## config.mk

```make
export PLATFORM = asap7
export DESIGN_NAME = load_store_unit
export DESIGN_NICKNAME = d
export VERILOG_FILES = /design/src/rtl/load_store_unit_pkg.sv /design/src/rtl/load_store_unit_align.sv /design/src/rtl/load_store_unit.sv
export SDC_FILE = /design/constraint.sdc
export NUM_CORES = 1
export LEC_CHECK = 0
export BUFFER_PORTS_ARGS = -buffer_cell BUFx2_ASAP7_75t_R
export CAP_MARGIN = 10
export CORE_UTILIZATION = 29
export CORNER = TC
export DETAILED_ROUTE_END_ITERATION = 16
export PLACE_DENSITY = 0.51
export REMOVE_ABC_BUFFERS = 1
export SLEW_MARGIN = 10
export SYNTH_ARGS = -nofsm -noshare
export SYNTH_HDL_FRONTEND = slang
export SYNTH_SLANG_ARGS = --single-unit
```

## constraint.sdc

```tcl
# times in ps, capacitances in fF
create_clock -name clk -period 412 [get_ports clk]
set_input_delay 41.2 -clock clk [delete_from_list [all_inputs] [get_ports clk]]
set_output_delay 41.2 -clock clk [all_outputs]
set_load 2 [all_outputs]
```

## src/rtl/load_store_unit_pkg.sv

```systemverilog
// Shared definitions for the load/store unit: FSM state type, RV32I funct3
// codes for loads/stores, default memory depth and the request legality check.
package load_store_unit_pkg;

    typedef enum logic [1:0] {
        ST_IDLE = 2'd0,
        ST_RD   = 2'd1,
        ST_WR   = 2'd2,
        ST_RESP = 2'd3
    } lsu_state_t;

    localparam logic [2:0] F3_LB  = 3'b000;
    localparam logic [2:0] F3_LH  = 3'b001;
    localparam logic [2:0] F3_LW  = 3'b010;
    localparam logic [2:0] F3_LBU = 3'b100;
    localparam logic [2:0] F3_LHU = 3'b101;
    localparam logic [2:0] F3_SB  = 3'b000;
    localparam logic [2:0] F3_SH  = 3'b001;
    localparam logic [2:0] F3_SW  = 3'b010;

    localparam int unsigned DEPTH_WORDS_DEFAULT = 256;

    // True when the request must be answered with resp_err and no memory access.
    function automatic logic access_error(
        input logic        we,
        input logic [2:0]  funct3,
        input logic [31:0] addr,
        input int unsigned depth_words
    );
        logic legal;
        logic misaligned;
        logic out_of_range;
        if (we) begin
            legal = (funct3 == F3_SB) || (funct3 == F3_SH) || (funct3 == F3_SW);
        end else begin
            legal = (funct3 == F3_LB) || (funct3 == F3_LH) || (funct3 == F3_LW) ||
                    (funct3 == F3_LBU) || (funct3 == F3_LHU);
        end
        // funct3[1:0] encodes access size for both loads and stores
        misaligned   = ((funct3[1:0] == 2'b01) && addr[0]) ||
                       ((funct3[1:0] == 2'b10) && (addr[1:0] != 2'b00));
        out_of_range = (addr >= (depth_words << 2));
        return !legal || misaligned || out_of_range;
    endfunction

endpackage

```

## src/rtl/load_store_unit_align.sv

```systemverilog
// Lane steering for the load/store unit (combinational).
//   funct3      : RV32I load/store funct3
//   byte_off    : byte offset within the word (addr[1:0])
//   word_in     : word read from memory
//   store_data  : store operand (low byte/half used for SB/SH)
//   load_data   : selected lane, sign/zero-extended
//   merged_word : word_in with the addressed byte/half replaced (whole word for SW)
module lsu_align
    import load_store_unit_pkg::*;
(
    input  logic [2:0]  funct3,
    input  logic [1:0]  byte_off,
    input  logic [31:0] word_in,
    input  logic [31:0] store_data,
    output logic [31:0] load_data,
    output logic [31:0] merged_word
);

    logic [31:0] shifted;

    always_comb begin
        shifted = word_in >> {byte_off, 3'b000};
        unique case (funct3)
            F3_LB:   load_data = {{24{shifted[7]}}, shifted[7:0]};
            F3_LH:   load_data = {{16{shifted[15]}}, shifted[15:0]};
            F3_LW:   load_data = word_in;
            F3_LBU:  load_data = {24'h0, shifted[7:0]};
            F3_LHU:  load_data = {16'h0, shifted[15:0]};
            default: load_data = 32'h0;
        endcase
    end

    always_comb begin
        merged_word = word_in;
        case (funct3[1:0])
            2'b00:   merged_word[{byte_off, 3'b000} +: 8]        = store_data[7:0];
            2'b01:   merged_word[{byte_off[1], 4'b0000} +: 16]   = store_data[15:0];
            default: merged_word = store_data;
        endcase
    end

endmodule

```

## src/rtl/load_store_unit.sv

```systemverilog
// Byte-addressed load/store front end for a word-addressed data memory.
// Accepts one RV32I load/store, performs sub-word stores as read-modify-write,
// extends load data and flags misaligned, out-of-range or illegal requests.
//   clk, rst               : clock, asynchronous active-low reset
//   req_valid/req_ready    : request handshake (ready only in IDLE)
//   req_we/funct3/addr/wdata : request fields, latched on accept
//   resp_valid/rdata/err   : one-cycle response pulse
//   mem_addr/wdata/rd_en/wr_en, mem_rdata : word memory port (combinational read)
//
// state   | meaning
// IDLE    | waiting for a request
// RD      | memory read: load lane capture, or old word for SB/SH merge
// WR      | memory write strobe
// RESP    | response pulse, bubble before next accept
module load_store_unit
    import load_store_unit_pkg::*;
#(
    parameter int unsigned DEPTH_WORDS = DEPTH_WORDS_DEFAULT
) (
    input  logic        clk,
    input  logic        rst,
    input  logic        req_valid,
    output logic        req_ready,
    input  logic        req_we,
    input  logic [2:0]  req_funct3,
    input  logic [31:0] req_addr,
    input  logic [31:0] req_wdata,
    output logic        resp_valid,
    output logic [31:0] resp_rdata,
    output logic        resp_err,
    output logic [31:0] mem_addr,
    output logic [31:0] mem_wdata,
    output logic        mem_rd_en,
    output logic        mem_wr_en,
    input  logic [31:0] mem_rdata
);

    lsu_state_t  state;
    logic        we_q;
    logic [2:0]  funct3_q;
    logic [1:0]  off_q;
    logic [31:0] wdata_q;
    logic [31:0] load_data;
    logic [31:0] merged_word;

    lsu_align u_align (
        .funct3      (funct3_q),
        .byte_off    (off_q),
        .word_in     (mem_rdata),
        .store_data  (wdata_q),
        .load_data   (load_data),
        .merged_word (merged_word)
    );

    always_ff @(posedge clk or negedge rst) begin
        if (!rst) begin
            state      <= ST_IDLE;
            req_ready  <= 1'b0;
            we_q       <= 1'b0;
            funct3_q   <= 3'b000;
            off_q      <= 2'b00;
            wdata_q    <= 32'h0;
            resp_valid <= 1'b0;
            resp_rdata <= 32'h0;
            resp_err   <= 1'b0;
            mem_addr   <= 32'h0;
            mem_wdata  <= 32'h0;
            mem_rd_en  <= 1'b0;
            mem_wr_en  <= 1'b0;
        end else begin
            resp_valid <= 1'b0;
            case (state)
                ST_IDLE: begin
                    req_ready <= 1'b1;
                    if (req_valid && req_ready) begin
                        req_ready  <= 1'b0;
                        we_q       <= req_we;
                        funct3_q   <= req_funct3;
                        off_q      <= req_addr[1:0];
                        wdata_q    <= req_wdata;
                        resp_rdata <= 32'h0;
                        if (access_error(req_we, req_funct3, req_addr, DEPTH_WORDS)) begin
                            resp_err   <= 1'b1;
                            resp_valid <= 1'b1;
                            state      <= ST_RESP;
                        end else begin
                            resp_err <= 1'b0;
                            mem_addr <= {2'b00, req_addr[31:2]};
                            // Full-word stores need no old data, so they skip the read.
                            if (req_we && (req_funct3 == F3_SW)) begin
                                mem_wdata <= req_wdata;
                                mem_wr_en <= 1'b1;
                                state     <= ST_WR;
                            end else begin
                                mem_rd_en <= 1'b1;
                                state     <= ST_RD;
                            end
                        end
                    end
                end
                ST_RD: begin
                    mem_rd_en <= 1'b0;
                    if (we_q) begin
                        mem_wdata <= merged_word;
                        mem_wr_en <= 1'b1;
                        state     <= ST_WR;
                    end else begin
                        resp_rdata <= load_data;
                        resp_valid <= 1'b1;
                        state      <= ST_RESP;
                    end
                end
                ST_WR: begin
                    mem_wr_en  <= 1'b0;
                    resp_valid <= 1'b1;
                    state      <= ST_RESP;
                end
                ST_RESP: begin
                    resp_rdata <= 32'h0;
                    resp_err   <= 1'b0;
                    req_ready  <= 1'b1;
                    state      <= ST_IDLE;
                end
                default: begin
                    mem_rd_en <= 1'b0;
                    mem_wr_en <= 1'b0;
                    req_ready <= 1'b0;
                    state     <= ST_IDLE;
                end
            endcase
        end
    end

endmodule
```

## Word-level counts from Yosys, hierarchy flattened

Cells that the tools add are included.

| storage, ports and cells | value |
|---|---|
| register bits | 139 |
| latch bits | 0 |
| RAM bits | 0 |
| bits in read-only memories | 0 |
| memories kept | 0 |

| cells by class | value |
|---|---|
| $add $sub $neg | 2 |
| multipliers | 0 |
| div/mod/pow operators | 0 |
| order comparisons | 1 |
| equality and inequality tests | 20 |
| shifts and indexed selects | 5 |
| muxes and demuxes | 37 |
| bitwise logic cells | 1 |
| reductions and logical operators | 28 |

Operator list:

| kind | number |
|---|---|
| $mux 32 | 6 |
| $pmux 32 s5 | 1 |
| $pmux 32 s2 | 2 |
| $pmux 32 s3 | 1 |
| $bwmux 32 | 2 |
| $ge 32x11->1 const B | 1 |
| $shift 16x7->32 const A | 1 |
| $shift 8x7->32 const A | 1 |
| $shiftx 16x7->32 | 1 |
| $shiftx 8x7->32 | 1 |
| $shr 32x5->16 | 1 |
| $mux 1 | 16 |
| $neg 5->7 | 2 |
| $eq 3x3->1 const B | 4 |
| $ne 2x2->1 const B | 6 |
| $reduce_and 5->1 | 2 |
| $pmux 2 s4 | 1 |
| $logic_or 1x1->1 | 7 |
| $eq 2x1->1 const B | 3 |
| $eq 2x2->1 const B | 3 |
| $eq 3x1->1 const B | 2 |
| $eq 3x2->1 const B | 2 |
| $logic_not 3->1 | 2 |
| $mux 2 | 3 |
| other kinds (11) | 23 |

## Logic depth before layout (Yosys ltp)

Gate-level depths: netlist (run 1).

| logic depth | value |
|---|---|
| depth after elaboration | 14 |
| gate-level depth with buffers | 7 |
| gate-level depth less buffers | 5 |

## Modules after synthesis

From an unflattened synthesis (run 1), not the netlist that was laid out.

| unflattened totals | value |
|---|---|
| cell total of the unflattened synthesis | 924 |
| area total of the unflattened synthesis | 122.778 µm² |

By module, submodules not included:

| module | instances | cells each | area each (µm²) |
|---|---|---|---|
| load_store_unit | 1 | 686 | 97.686 |
| lsu_align | 1 | 238 | 25.092 |

## Worst setup path after synthesis (run 1)

OpenSTA, ideal clock, no wires.

| timing path | value |
|---|---|
| kind | reg-to-reg |
| start | register state[1] |
| end | register mem_wdata[25] |
| library setup time | 28.6 ps |
| data arrival time | 274.4 ps |
| data required time | 383.4 ps |
| path slack | 108.9 ps |
| stages on the path, launching flop included | 8 |
| buffers on the path | 2 |
| clock period less this slack | 303.1 ps |
| cells stage by stage | DFFASRHQNx1 AND2x2 OA21x2 OR4x1 BUFx2 BUFx2 OA21x2 AOI21x1 |

| on the way | value |
|---|---|
| longest elaborated chain between the ends | 3 |

RTL lines:

| item | RTL line | source |
|---|---|---|
| from (decl) | load_store_unit.sv:38 | `lsu_state_t state;` |
| from (signal assigned) | load_store_unit.sv:57 | `state <= ST_IDLE;` |
| from (signal assigned) | load_store_unit.sv:85 | `state <= ST_RESP;` |
| from (signal assigned) | load_store_unit.sv:93 | `state <= ST_WR;` |
| $eq 2x1->1 / $logic_not 2->1 (equally long branches) | load_store_unit.sv:72 | `case (state)` |
| $ne 2x2->1 (no line) / $reduce_bool 2->1 (equally long branches) | n/a |  |
| $reduce_and 5->1 (no line) | n/a |  |
| to (signal assigned) | load_store_unit.sv:91 | `mem_wdata <= req_wdata;` |
| to (signal assigned) | load_store_unit.sv:104 | `mem_wdata <= merged_word;` |
| to (decl) | load_store_unit.sv:32 | `output logic [31:0] mem_wdata,` |

Several ways; a longest one is shown, not always the timed one.
A chain may end at the register's enable or synchronous reset.

## Worst setup path after layout (run 1)

| timing path | value |
|---|---|
| start | register state[0] |
| end | register mem_wdata[25] |

The elaborated chain is that of the path after synthesis.

==> tab_implementation.tex, run 1 <==
\begin{tabular}{lr}
\hline
Metric & Value \\
\hline
\multicolumn{2}{l}{\textbf{Place}} \\
\# placed instances & 1278 \\
Count of port buffers added during placement & 201 \\
DP Wirelength & 2640 um \\
Weighted congestion at the end of routability-driven global placement & 0.574 \\
\multicolumn{2}{l}{\textbf{Die}} \\
Initial core utilization & 0.294 \\
Area of the core & 402 sq um \\
FP Rows & 74 \\
Top-level I/O count & 204 \\
Die X-Extent & 22.2 um \\
Overall die height & 22.2 um \\
Area of the die & 493 sq um \\
\multicolumn{2}{l}{\textbf{STA}} \\
Final hold violation count & 0 \\
Final Slew Violations & 0 \\
Tightest slew margin relative to the limit & 0.440 \\
Measured slew at the worst slew-check pin & 179 ps \\
Max frequency & 2.86 GHz \\
Final critical-path required period & 349 ps \\
Clock skew & 6.14 ps \\
Final worst path period share & 0.847 \\
Final setup viols & 0 \\
RSZ-0062 raised after global routing & no \\
\multicolumn{2}{l}{\textbf{GRT}} \\
Sum of overflow across all layers after global routing & 0 \\
Number of global-route vias before repair & 9050 \\
Pin count of the biggest net entering global routing & 57 \\
Global Route Usage Sum & 0.0884 \\
Global-route wire length before repair & 5300 um \\
\multicolumn{2}{l}{\textbf{Clocking}} \\
TritonCTS clock tree & built \\
Clock sinks & 139 \\
H-tree level count & 4 \\
Clock Path Buffers & 2 \\
Library cell used as clock root buffer & BUFx4\_ASAP7\_75t\_R \\
Insertion delay of the later-clocked pin in the worst-skew pair & 87 ps \\
CTS clk-pin slew, worst paths & 16 ps \\
\# resized after CTS & 0 \\
Number of buffers added by the clock tree synthesis step & 17 \\
\multicolumn{2}{l}{\textbf{Pwr}} \\
Leakage power of the design & 107 nW \\
IR drop worst, VDD & 3.33 mV \\
Total power density per cell area & 15400 nW/um\^{}2 \\
\multicolumn{2}{l}{\textbf{Logic synthesis}} \\
Part of the Yosys area used for sequential elements & 0.446 \\
Most area-consuming cells after synthesis & DFFASRHQNx1\_ASAP7\_75t\_R 45\%, OA21x2\_ASAP7\_75t\_R 7.5\%, AO21x1\_ASAP7\_75t\_R 5.8\% \\
Number of warnings issued by yosys & 1 \\
Mean Syn Cell Area & 0.142 sq um \\
Gate count after technology mapping & 832 \\
Synth top area share & 0.446 \\
Post-synthesis cell type with the largest combined area & DFFASRHQNx1\_ASAP7\_75t\_R \\
Number of synthesized register bits & 139 \\
Synth unique cells & 32 \\
Post-Syn Area & 118 sq um \\
\multicolumn{2}{l}{\textbf{Routing}} \\
Total via count in the routed design & 9914 \\
Count of routing violations after the opening detailed-route iteration & 294 \\
Number of search-and-repair iterations in the first detailed-routing pass & 4 \\
Top sig layer & M5 \\
DR WL M4 & 410 um \\
Routed wl M3 & 1680 um \\
Via count normalized by instance count & 7.10 \\
Routed wire length & 3610 um \\
ANT nets after route & 0 \\
M2 layer wirelength in the final routing & 1410 um \\
DRC viols & 0 \\
Detail-routed net length per standard cell & 2.58 um \\
\multicolumn{2}{l}{\textbf{Finish}} \\
Post-layout instance count excluding filler cells & 1396 \\
Synthesis-to-layout area growth & 28.7\% \\
Most frequent standard cell in the layout excluding fill and tap cells & BUFx2\_ASAP7\_75t\_R \\
Top library cells by usage in the layout, fill and taps aside & 292 x BUFx2\_ASAP7\_75t\_R, 139 x DFFASRHQNx1\_ASAP7\_75t\_R, 139 x TIEHIx1\_ASAP7\_75t\_R \\
Total Nets Final & 1338 \\
Layout cell share with drive strength beyond 1 & 0.413 \\
Number of filler cells placed in the layout & 2059 \\
\# diodes & 0 \\
FF/Latch Area & 52.7 sq um \\
Core occupancy in the finished layout & 0.378 \\
Multi-input gate area & 55.1 sq um \\
\multicolumn{2}{l}{\textbf{Setup path}} \\
Startpoint kind of the worst setup timing path & flip-flop \\
Worst setup path category & flip-flop to flip-flop \\
Crit Path Max Fanout & 25 \\
Critical Path Sink Type & flip-flop \\
WP data arrival & 412 ps \\
Required time of the critical path & 475 ps \\
\multicolumn{2}{l}{\textbf{Flow run}} \\
Max-cap violations & 0 \\
\multicolumn{2}{l}{\textbf{Worst hold path}} \\
Worst hold-check path type & input port to async pin \\
\multicolumn{2}{l}{\textbf{Run status}} \\
Outcome & finished clean \\
\hline
\end{tabular}
worst paths after layout:
path / slack [ps] / depth (start not counted) / end / startpoint
worst max register to register: 63 / 4 / mem_wdata[25] / state[0]
worst max-delay path: 63 / 4 / mem_wdata[25] / state[0]
min in group clk: 8 / 3 / resp_rdata[21] / mem_rdata[21]
max in group asynchronous: 287 / 4 / wdata_q[1] / rst
worst min-delay path: 4 / 3 / resp_rdata[3] / rst
worst min register to register: 57 / 1 / mem_wr_en / mem_wr_en
area by class of cell:
cell class              count  area share
clock buffers              29      0.0329
clock inverters             3     0.00163
inverters                 123      0.0354
multi-input cells         504       0.362
flip-flops and latches    139       0.346
well taps                 148      0.0284
tie cells                 141      0.0405
repair buffers            309       0.153
critical path: stages (launching register included):
cell and delay [ps]:
DFFASRHQNx1_ASAP7_75t_R 66, AND2x2_ASAP7_75t_R 41, OA31x2_ASAP7_75t_R 81, NOR2x1_ASAP7_75t_R 90, AOI21x1_ASAP7_75t_R 23
metrics by stage:
step           hold WS [ps]  worst slack, ps  cell area, sq um  power (mW)  TNS [ps]
6_report               4.40             62.9               152        2.34         0
5_1_grt                1.96             52.6               152        2.44         0
4_1_cts                1.63             71.0               152        2.36         0
3_5_place_dp           57.5             69.8               141        1.93         0
3_3_place_gp           56.9             72.7               141        1.93         0
2_1_floorplan          20.0             -133               119        1.62     -8360
routing by layer:
metal  vias up  GRT usage
M1        3558          -
M2        5570      0.204
M3         670      0.171
M4         116     0.0407
M5           0     0.0178
M6           0          0
M7           -          0
synthesized netlist by cell type:
master,n
AO22x1_ASAP7_75t_R,30
BUFx2_ASAP7_75t_R,52
AND2x2_ASAP7_75t_R,43
AO222x2_ASAP7_75t_R,1
DFFASRHQNx1_ASAP7_75t_R,139
OA33x2_ASAP7_75t_R,1
OA31x2_ASAP7_75t_R,18
NAND2x1_ASAP7_75t_R,23
AND4x1_ASAP7_75t_R,1
AO32x1_ASAP7_75t_R,17
OAI22x1_ASAP7_75t_R,8
AO211x2_ASAP7_75t_R,3
BUFx3_ASAP7_75t_R,9
AND3x1_ASAP7_75t_R,21
OR2x2_ASAP7_75t_R,5
OAI21x1_ASAP7_75t_R,41
OR2x6_ASAP7_75t_R,1
OA22x2_ASAP7_75t_R,7
TIEHIx1_ASAP7_75t_R,1
NOR2x1_ASAP7_75t_R,49
OA21x2_ASAP7_75t_R,87
AOI21x1_ASAP7_75t_R,17
AND5x1_ASAP7_75t_R,1
OR3x1_ASAP7_75t_R,11
OR5x1_ASAP7_75t_R,2
BUFx6f_ASAP7_75t_R,3
AO21x1_ASAP7_75t_R,79
OR4x1_ASAP7_75t_R,5
OA222x2_ASAP7_75t_R,8
TIELOx1_ASAP7_75t_R,1
INVx1_ASAP7_75t_R,123
AO221x1_ASAP7_75t_R,25
power by group:
group | total, mW | leakage (nW) | internal [mW] | switching [mW]
logic | 1.25 | 75.7 | 0.573 | 0.675
clock network | 0.407 | 7.49 | 0.245 | 0.162
registers | 0.688 | 24.1 | 0.578 | 0.109
total | 2.34 | 107 | 1.40 | 0.946
logic make-up (layout without fill, tap and decap cells):
logic type,Yosys count,count (layout),synth area share
buf+inv,187,464,0.0879
simple gates,162,162,0.122
other cells,2,141,0.000740
compound gates,342,342,0.344
flops,139,139,0.446
repair_timing:
action,4_1_cts,5_1_grt
hold buffers,85,1
hold endpoints to repair,125,1
setup buffers,0,0
endpoints found under the setup margin,0,0
sequential cells by signal, indices dropped and copies added, names as in the netlist:
| register | flops |
|---|---|
| mem_wdata | 32 |
| resp_rdata | 32 |
| wdata_q | 32 |
| mem_addr | 30 |
| funct3_q | 3 |
| off_q | 2 |
| state | 2 |
| mem_rd_en | 1 |
| mem_wr_en | 1 |
| req_ready | 1 |
| resp_err | 1 |
| resp_valid | 1 |
| we_q | 1 |
Note: power is estimated with default switching activity, not from simulation.
==> run 2, diff against run 1 <==
ABC_AREA = 1   (was default)
PLACE_DENSITY = 0.5   (was 0.51)
clock period = 348 ps   (was 412 ps; I/O delays follow)
==> run 2 against run 1 <==
Compared with the run above:
- via count increased by 8.2%
- synthesized cell count increased by 17%
- routed wire length increased by 6.8%
- final area increased by 12%
- die area increased by 7.3%
- worst setup slack got worse by 59 ps
- core utilization increased by 1.4 points
- first-iteration DRC count decreased by 60%
- critical path depth increased by 3
- area after synthesis increased by 8.1%
- largest cell class unchanged
==> tab_implementation.tex, run 2 <==
\begin{tabular}{lr}
\hline
Metric & Value \\
\hline
\multicolumn{2}{l}{\textbf{Run status}} \\
Outcome & finished clean (unchanged) \\
\multicolumn{2}{l}{\textbf{STA}} \\
Final setup viols & 0 (unchanged) \\
Max frequency & 2.90 GHz (was 2.86 GHz) \\
Final worst path period share & 0.990 (was 0.847) \\
RSZ-0062 raised after global routing & no (unchanged) \\
Measured slew at the worst slew-check pin & 254 ps (was 179 ps) \\
Final hold violation count & 0 (unchanged) \\
Tightest slew margin relative to the limit & 0.206 (was 0.440) \\
Total negative setup slack & 0 ps (unchanged) \\
Final Slew Violations & 0 (unchanged) \\
Clock skew & 7.43 ps (was 6.14 ps) \\
Final critical-path required period & 344 ps (was 349 ps) \\
\multicolumn{2}{l}{\textbf{Finish}} \\
Top library cells by usage in the layout, fill and taps aside & 393 x BUFx2\_ASAP7\_75t\_R, 144 x OAI21x1\_ASAP7\_75t\_R, 139 x DFFASRHQNx1\_ASAP7\_75t\_R, 139 x TIEHIx1\_ASAP7\_75t\_R, 137 x INVx1\_ASAP7\_75t\_R (was 292 x BUFx2\_ASAP7\_75t\_R, 139 x DFFASRHQNx1\_ASAP7\_75t\_R, 139 x TIEHIx1\_ASAP7\_75t\_R) \\
Layout cell share with drive strength beyond 1 & 0.380 (was 0.413) \\
Leading registers by flop count & mem\_wdata: 32 flops, resp\_rdata: 32 flops, wdata\_q: 32 flops (unchanged) \\
Core occupancy in the finished layout & 0.393 (was 0.378) \\
Synthesis-to-layout area growth & 33.8\% (was 28.7\%) \\
Total Nets Final & 1598 (was 1338) \\
Most frequent standard cell in the layout excluding fill and tap cells & BUFx2\_ASAP7\_75t\_R (unchanged) \\
\# diodes & 0 (unchanged) \\
\multicolumn{2}{l}{\textbf{Setup path}} \\
Critical Path Sink Type & flip-flop (unchanged) \\
Startpoint kind of the worst setup timing path & flip-flop (unchanged) \\
CP Launch Point & state[0] (unchanged) \\
Reg-to-reg critical path startpoint & state[0] (unchanged) \\
WP data arrival & 415 ps (was 412 ps) \\
Required time of the critical path & 419 ps (was 475 ps) \\
R2R cell count & 7 (was 4) \\
Worst setup path category & flip-flop to flip-flop (unchanged) \\
Crit Path Max Fanout & 86 (was 25) \\
\multicolumn{2}{l}{\textbf{Logic synthesis}} \\
Proportion of synthesized flip-flops having asynchronous set or reset & 1.00 (unchanged) \\
Synth unique cells & 31 (was 32) \\
Top cells by count, synth & 144 x OAI21x1\_ASAP7\_75t\_R, 139 x DFFASRHQNx1\_ASAP7\_75t\_R, 137 x INVx1\_ASAP7\_75t\_R, 122 x AO21x1\_ASAP7\_75t\_R, 94 x NOR2x1\_ASAP7\_75t\_R (was 139 x DFFASRHQNx1\_ASAP7\_75t\_R, 123 x INVx1\_ASAP7\_75t\_R, 87 x OA21x2\_ASAP7\_75t\_R, 79 x AO21x1\_ASAP7\_75t\_R, 52 x BUFx2\_ASAP7\_75t\_R) \\
Number of warnings issued by yosys & 1 (unchanged) \\
Number of synthesized register bits & 139 (unchanged) \\
Post-Syn Area & 128 sq um (was 118 sq um) \\
Most frequent cell after synthesis & OAI21x1\_ASAP7\_75t\_R (was DFFASRHQNx1\_ASAP7\_75t\_R) \\
Most area-consuming cells after synthesis & DFFASRHQNx1\_ASAP7\_75t\_R 41\%, OAI21x1\_ASAP7\_75t\_R 13\%, AO21x1\_ASAP7\_75t\_R 8.3\% (was DFFASRHQNx1\_ASAP7\_75t\_R 45\%, OA21x2\_ASAP7\_75t\_R 7.5\%, AO21x1\_ASAP7\_75t\_R 5.8\%) \\
Main synth FF type & DFFASRHQNx1\_ASAP7\_75t\_R (unchanged) \\
Synth top area share & 0.412 (was 0.446) \\
Part of the Yosys area used for sequential elements & 0.412 (was 0.446) \\
Mean Syn Cell Area & 0.132 sq um (was 0.142 sq um) \\
Gate count after technology mapping & 970 (was 832) \\
Post-synthesis cell type with the largest combined area & DFFASRHQNx1\_ASAP7\_75t\_R (unchanged) \\
\multicolumn{2}{l}{\textbf{Routing}} \\
Detail-routed net length per standard cell & 2.32 um (was 2.58 um) \\
Routed wire length & 3850 um (was 3610 um) \\
ANT nets after route & 0 (unchanged) \\
Count of routing violations after the opening detailed-route iteration & 118 (was 294) \\
DRC viols & 0 (unchanged) \\
Via count normalized by instance count & 6.45 (was 7.10) \\
Number of search-and-repair iterations in the first detailed-routing pass & 4 (unchanged) \\
Total via count in the routed design & 10727 (was 9914) \\
\multicolumn{2}{l}{\textbf{Die}} \\
Overall die height & 23.0 um (was 22.2 um) \\
Top-level I/O count & 204 (unchanged) \\
Area of the core & 436 sq um (was 402 sq um) \\
Initial core utilization & 0.293 (was 0.294) \\
Area of the die & 529 sq um (was 493 sq um) \\
Die X-Extent & 23.0 um (was 22.2 um) \\
FP Rows & 77 (was 74) \\
\multicolumn{2}{l}{\textbf{Flow run}} \\
Max-cap violations & 0 (unchanged) \\
\multicolumn{2}{l}{\textbf{GRT}} \\
Pin count of the biggest net entering global routing & 87 (was 57) \\
Global Route Usage Sum & 0.0901 (was 0.0884) \\
Sum of overflow across all layers after global routing & 0 (unchanged) \\
Number of global-route vias before repair & 10006 (was 9050) \\
Global-route wire length before repair & 5810 um (was 5300 um) \\
\multicolumn{2}{l}{\textbf{Clocking}} \\
H-tree level count & 4 (unchanged) \\
Clock sinks & 139 (unchanged) \\
Clock Path Buffers & 2 (unchanged) \\
Library cell used as clock root buffer & BUFx4\_ASAP7\_75t\_R (unchanged) \\
Insertion delay of the later-clocked pin in the worst-skew pair & 93 ps (was 87 ps) \\
CTS clk-pin slew, worst paths & 17 ps (was 16 ps) \\
TritonCTS clock tree & built (unchanged) \\
Number of buffers added by the clock tree synthesis step & 17 (unchanged) \\
\multicolumn{2}{l}{\textbf{Place}} \\
Count of port buffers added during placement & 201 (unchanged) \\
Weighted congestion at the end of routability-driven global placement & 0.581 (was 0.574) \\
DP Wirelength & 2790 um (was 2640 um) \\
\multicolumn{2}{l}{\textbf{Worst hold path}} \\
Worst hold start & mem\_rdata[15] \\
Cell count of the worst hold path & 5 \\
Worst hold-check path type & input port to flip-flop (was input port to async pin) \\
\multicolumn{2}{l}{\textbf{Pwr}} \\
Total power density per cell area & 18700 nW/um\^{}2 (was 15400 nW/um\^{}2) \\
Leakage power of the design & 124 nW (was 107 nW) \\
IR drop worst, VDD & 6.36 mV (was 3.33 mV) \\
\hline
\end{tabular}
[run 2: cell count changes after synthesis, sizes merged, moves of 25 or more]
cell and change:
NAND2 +69, AO221 -25, OA21 -62, NOR2 +48, OAI21 +103, AO21 +44
[run 2: critical path, cell delays in order, from the launching register on]
cell and delay (ps):
DFFASRHQNx1_ASAP7_75t_R 78, AND2x4_ASAP7_75t_R 33, INVx2_ASAP7_75t_R 12, NOR2x1_ASAP7_75t_R 15
BUFx10_ASAP7_75t_R 37, NOR2x1_ASAP7_75t_R 27, AO21x1_ASAP7_75t_R 23, BUFx2_ASAP7_75t_R 20
[run 2: power by group]
| part | internal [mW] | switching, mW | leakage, nW |
|---|---|---|---|
| combinational | 0.784 | 1.15 | 95.1 |
| clock | 0.236 | 0.226 | 7.04 |
| sequential | 0.662 | 0.139 | 22.1 |
[run 2: final timing paths]
kind                                        to  slack (ps)
max in group asynchronous         mem_addr[27]         272
worst max-delay path               wdata_q[17]           4
worst min-delay path            resp_rdata[15]           9
worst max register to register     wdata_q[17]           4
min in group asynchronous           wdata_q[4]          18
worst min register to register   resp_rdata[8]          56
[run 2: per-stage QoR]
step	hold WS [ps]	cells	setup WS (ps)	area [sq um]	total power, mW
2_1_floorplan	13.6	1047	-325	129	2.17
3_3_place_gp	56.6	1433	19.4	151	2.62
3_5_place_dp	56.5	1433	16.3	151	2.63
4_1_cts	0.132	1646	7.27	170	3.20
5_1_grt	0.0557	1662	0.245	171	3.34
6_report	9.08	1662	3.59	171	3.20
[run 2: cell type report]
class                      count  area [sq um]
clock buffer                  18          3.57
clock inverter                14          1.59
fill                        2372           265
inverter                     142          6.28
multi-input combinational    625          63.4
sequential                   139          52.7
tap                          154          4.49
tie                          141          6.17
timing repair buffer         429          32.8
[run 2: logic make-up (layout without fill, tap and decap cells)]
group                  count (synthesis)  count (layout)  synth area share
other                                  2             141          0.000684
buffers and inverters                204             603            0.0914
AOI/OAI and AO/OA                    351             351             0.298
DFF                                  139             139             0.412
and+or+nand+nor                      274             274             0.197
[run 2: layer usage]
metal	track usage	wire length (um)	vias to the layer above
M6	0	0	2
M4	0.0378	337	116
M5	0.0254	123	2
M3	0.178	1860	549
M2	0.200	1530	6023
M7	0	0	-
M1	-	-	4035
[run 2: what timing repair did]
action | 4_1_cts | 5_1_grt
hold endpoints to repair | 169 | 16
setup endpoints to repair | 0 | 9
hold buffers | 181 | 13
setup buffers | 0 | 3
==> run 3, diff against run 2 <==
CORE_ASPECT_RATIO = 0.6   (was default)
PLACE_DENSITY = 0.52   (was 0.5)
SYNTH_HIERARCHICAL = 1   (was default)
SYNTH_MINIMUM_KEEP_SIZE = 0   (was default)
clock period = 298 ps   (was 348 ps; I/O delays follow)
==> run 3 against run 2 <==
Compared with the run above:
- synthesized cell count increased by 12%
- sequential cell count unchanged
- area after synthesis increased by 7.8%
- sequential power increased by 9.5%
- clock power increased by 59%
- core utilization decreased by 0.43 points
- largest cell class unchanged
==> tab_implementation.tex, run 3 <==
\begin{tabular}{lr}
\hline
Metric & Value \\
\hline
\multicolumn{2}{l}{\textbf{Pwr}} \\
Part of the total power dissipated in sequential elements & 0.210 (was 0.251) \\
Share of total power in the clock network & 0.176 (was 0.145) \\
Switching power total & 1.95 mW (was 1.52 mW) \\
Leakage power of the design & 139 nW (was 124 nW) \\
Switching power share of the total & 0.466 (was 0.474) \\
Gate power share & 0.614 (was 0.605) \\
Total power density per cell area & 22900 nW/um\^{}2 (was 18700 nW/um\^{}2) \\
Internal portion of total power & 2.23 mW (was 1.68 mW) \\
IR drop worst, VDD & 8.32 mV (was 6.36 mV) \\
\multicolumn{2}{l}{\textbf{Routing}} \\
Number of search-and-repair iterations in the first detailed-routing pass & 3 (was 4) \\
ANT nets after route & 0 (unchanged) \\
Count of routing violations after the opening detailed-route iteration & 175 (was 118) \\
Detail-routed net length per standard cell & 2.17 um (was 2.32 um) \\
Routed wire length & 3800 um (was 3850 um) \\
DRC viols & 0 (unchanged) \\
Total via count in the routed design & 11147 (was 10727) \\
Via count normalized by instance count & 6.36 (was 6.45) \\
\multicolumn{2}{l}{\textbf{STA}} \\
Measured slew at the worst slew-check pin & 187 ps (was 254 ps) \\
Final critical-path required period & 294 ps (was 344 ps) \\
Final worst path period share & 0.988 (was 0.990) \\
PnR worst setup slack & 3.61 ps (was 3.59 ps) \\
Final setup viols & 0 (unchanged) \\
RSZ-0062 raised after global routing & yes (was no) \\
Final Slew Violations & 0 (unchanged) \\
Clock skew & 7.35 ps (was 7.43 ps) \\
Tightest slew margin relative to the limit & 0.414 (was 0.206) \\
Final hold violation count & 0 (unchanged) \\
Max frequency & 3.40 GHz (was 2.90 GHz) \\
\multicolumn{2}{l}{\textbf{Worst hold path}} \\
Worst hold-check path type & input port to flip-flop (unchanged) \\
Cell count of the worst hold path & 5 (unchanged) \\
\multicolumn{2}{l}{\textbf{Setup path}} \\
Required time of the critical path & 355 ps (was 419 ps) \\
R2R cell count & 10 (was 7) \\
Worst setup path category & flip-flop to flip-flop (unchanged) \\
Critical Path Sink Type & flip-flop (unchanged) \\
Crit-path max cell delay & 63 ps (was 78 ps) \\
Cell-by-cell listing of the critical path & INVx2, BUFx6f, INVx8, AND3x1, OAI21x1, BUFx6f, NAND3x1, AND3x1, INVx1, OAI21x1 (was AND2x4, INVx2, NOR2x1, BUFx10, NOR2x1, AO21x1, BUFx2) \\
Cell at the slowest stage of the critical path & DFFASRHQNx1\_ASAP7\_75t\_R (unchanged) \\
WP data arrival & 352 ps (was 415 ps) \\
Crit Path Max Fanout & 13 (was 86) \\
Startpoint kind of the worst setup timing path & flip-flop (unchanged) \\
\multicolumn{2}{l}{\textbf{Die}} \\
Initial core utilization & 0.293 (about the same) \\
Area of the core & 470 sq um (was 436 sq um) \\
Area of the die & 569 sq um (was 529 sq um) \\
Overall die height & 18.9 um (was 23.0 um) \\
FP Rows & 62 (was 77) \\
Die X-Extent & 30.1 um (was 23.0 um) \\
Top-level I/O count & 204 (unchanged) \\
\multicolumn{2}{l}{\textbf{Flow run}} \\
Max-cap violations & 0 (unchanged) \\
\multicolumn{2}{l}{\textbf{Clocking}} \\
Insertion delay of the later-clocked pin in the worst-skew pair & 81 ps (was 93 ps) \\
TritonCTS clock tree & built (unchanged) \\
Number of buffers added by the clock tree synthesis step & 17 (unchanged) \\
Clock Path Buffers & 2 (unchanged) \\
Library cell used as clock root buffer & BUFx8\_ASAP7\_75t\_R (was BUFx4\_ASAP7\_75t\_R) \\
Clock sinks & 139 (unchanged) \\
CTS clk-pin slew, worst paths & 13 ps (was 17 ps) \\
H-tree level count & 4 (unchanged) \\
\multicolumn{2}{l}{\textbf{Finish}} \\
Post-route design area & 183 sq um (was 171 sq um) \\
Post-layout instance count excluding filler cells & 1752 (was 1662) \\
Most frequent standard cell in the layout excluding fill and tap cells & BUFx2\_ASAP7\_75t\_R (unchanged) \\
\# diodes & 0 (unchanged) \\
Top library cells by usage in the layout, fill and taps aside & 311 x BUFx2\_ASAP7\_75t\_R, 204 x INVx1\_ASAP7\_75t\_R, 139 x DFFASRHQNx1\_ASAP7\_75t\_R, 139 x TIEHIx1\_ASAP7\_75t\_R, 136 x OAI21x1\_ASAP7\_75t\_R (was 393 x BUFx2\_ASAP7\_75t\_R, 144 x OAI21x1\_ASAP7\_75t\_R, 139 x DFFASRHQNx1\_ASAP7\_75t\_R, 139 x TIEHIx1\_ASAP7\_75t\_R, 137 x INVx1\_ASAP7\_75t\_R) \\
Layout cell share with drive strength beyond 1 & 0.342 (was 0.380) \\
Total Nets Final & 1686 (was 1598) \\
Leading registers by flop count & mem\_wdata: 32 flops, resp\_rdata: 32 flops, wdata\_q: 32 flops (unchanged) \\
Synthesis-to-layout area growth & 32.5\% (was 33.8\%) \\
\multicolumn{2}{l}{\textbf{Place}} \\
DP Wirelength & 2910 um (was 2790 um) \\
Post-Place Setup Slack & -0.0440 ps (was 16.3 ps) \\
Weighted congestion at the end of routability-driven global placement & 0.571 (was 0.581) \\
Post-place instance area & 165 sq um (was 151 sq um) \\
\# placed instances & 1594 (was 1433) \\
Count of port buffers added during placement & 201 (unchanged) \\
\multicolumn{2}{l}{\textbf{Logic synthesis}} \\
Gate count after technology mapping & 1090 (was 970) \\
Top cells by count, synth & 209 x INVx1\_ASAP7\_75t\_R, 139 x DFFASRHQNx1\_ASAP7\_75t\_R, 136 x OAI21x1\_ASAP7\_75t\_R, 118 x NAND2x1\_ASAP7\_75t\_R, 83 x NOR2x1\_ASAP7\_75t\_R (was 144 x OAI21x1\_ASAP7\_75t\_R, 139 x DFFASRHQNx1\_ASAP7\_75t\_R, 137 x INVx1\_ASAP7\_75t\_R, 122 x AO21x1\_ASAP7\_75t\_R, 94 x NOR2x1\_ASAP7\_75t\_R) \\
Mean Syn Cell Area & 0.126 sq um (was 0.132 sq um) \\
Most frequent cell after synthesis & INVx1\_ASAP7\_75t\_R (was OAI21x1\_ASAP7\_75t\_R) \\
Part of the Yosys area used for sequential elements & 0.382 (was 0.412) \\
Number of synthesized register bits & 139 (unchanged) \\
Most area-consuming cells after synthesis & DFFASRHQNx1\_ASAP7\_75t\_R 38\%, OAI21x1\_ASAP7\_75t\_R 12\%, NAND2x1\_ASAP7\_75t\_R 7.5\% (was DFFASRHQNx1\_ASAP7\_75t\_R 41\%, OAI21x1\_ASAP7\_75t\_R 13\%, AO21x1\_ASAP7\_75t\_R 8.3\%) \\
Number of warnings issued by yosys & 33 (was 1) \\
Synth unique cells & 30 (was 31) \\
Main synth FF type & DFFASRHQNx1\_ASAP7\_75t\_R (unchanged) \\
Post-Syn Area & 138 sq um (was 128 sq um) \\
Synth top area share & 0.382 (was 0.412) \\
Post-synthesis cell type with the largest combined area & DFFASRHQNx1\_ASAP7\_75t\_R (unchanged) \\
Proportion of synthesized flip-flops having asynchronous set or reset & 1.00 (unchanged) \\
\multicolumn{2}{l}{\textbf{GRT}} \\
Pin count of the biggest net entering global routing & 40 (was 87) \\
Global Route M2 Usage & 0.200 (about the same) \\
Sum of overflow across all layers after global routing & 0 (unchanged) \\
Most utilized layer in the global route result & M2 (unchanged) \\
Global-route wire length before repair & 5740 um (was 5810 um) \\
Global-route track usage on M4 & 0.0282 (was 0.0378) \\
M3 Track Usage GR & 0.150 (was 0.178) \\
Number of global-route vias before repair & 10314 (was 10006) \\
Global Route Usage Sum & 0.0814 (was 0.0901) \\
\multicolumn{2}{l}{\textbf{Run status}} \\
Outcome & finished clean (unchanged) \\
\hline
\end{tabular}
[run 3: layout make-up]
| cell class | count | area [sq um] |
|---|---|---|
| Multi-Input combinational cell | 669 | 69.3 |
| Fill cell | 2498 | 288 |
| Tie cell | 141 | 6.17 |
| Clock buffer | 21 | 6.09 |
| Sequential cell | 139 | 52.7 |
| Tap cell | 156 | 4.55 |
| Clock inverter | 11 | 1.01 |
| Inverter | 216 | 9.80 |
| Timing Repair Buffer | 399 | 33.0 |
[run 3: critical path: cells and delay by family (launching register included)]
family,cells,cell delay [ps]
buf+inv,5,96
compound gates,2,25
simple gates,3,77
flops,1,63
[run 3: layer usage]
layer | share of wire | routed length, um
M7 | 0 | 0
M6 | 0 | 0
M5 | 0.042 | 161
M4 | 0.079 | 300
M3 | 0.45 | 1700
M2 | 0.43 | 1640
[run 3: through the flow]
stage	TNS [ps]	hold WS, ps	utilization	total power, mW
after floorplan	-17220	8.64	-	2.60
after global placement	0	51.6	0.351	3.34
after detailed placement	-0.0440	50.4	0.351	3.35
after CTS	0	0.131	0.384	4.12
after global routing	-8.03	2.49	0.388	4.36
final	0	5.88	0.388	4.18
[run 3: logic make-up after synthesis]
logic type	synth area share
buf+inv	0.117
compound gates	0.239
other cells	0.000635
flops	0.382
simple gates	0.261
[run 3: power groups by stage]
stage,Clock [mW],Combinational [mW],Sequential (mW)
2_1_floorplan,0,1.74,0.862
3_3_place_gp,0,2.45,0.885
3_5_place_dp,0,2.46,0.886
4_1_cts,0.745,2.49,0.878
5_1_grt,0.766,2.70,0.890
6_report,0.734,2.57,0.877
[run 3: path summary, 6_finish.rpt]
check,end,start,slack (ps)
setup / recovery,resp_rdata[22],funct3_q[1],4
hold / removal,mem_wdata[13],mem_rdata[13],6
setup reg to reg,resp_rdata[22],funct3_q[1],4
hold reg to reg,resp_rdata[29],resp_rdata[29],56
max in group asynchronous,resp_rdata[18],rst,203
min in group asynchronous,mem_wdata[23],rst,7
[run 3: repair_timing]
action                                 CTS  global route
setup buffers                            0            12
hold buffers                           110             0
setup endpoints to repair               23            71
endpoints found under the hold margin  118             0
cloned                                   0             4
gates resized for setup                  3            24
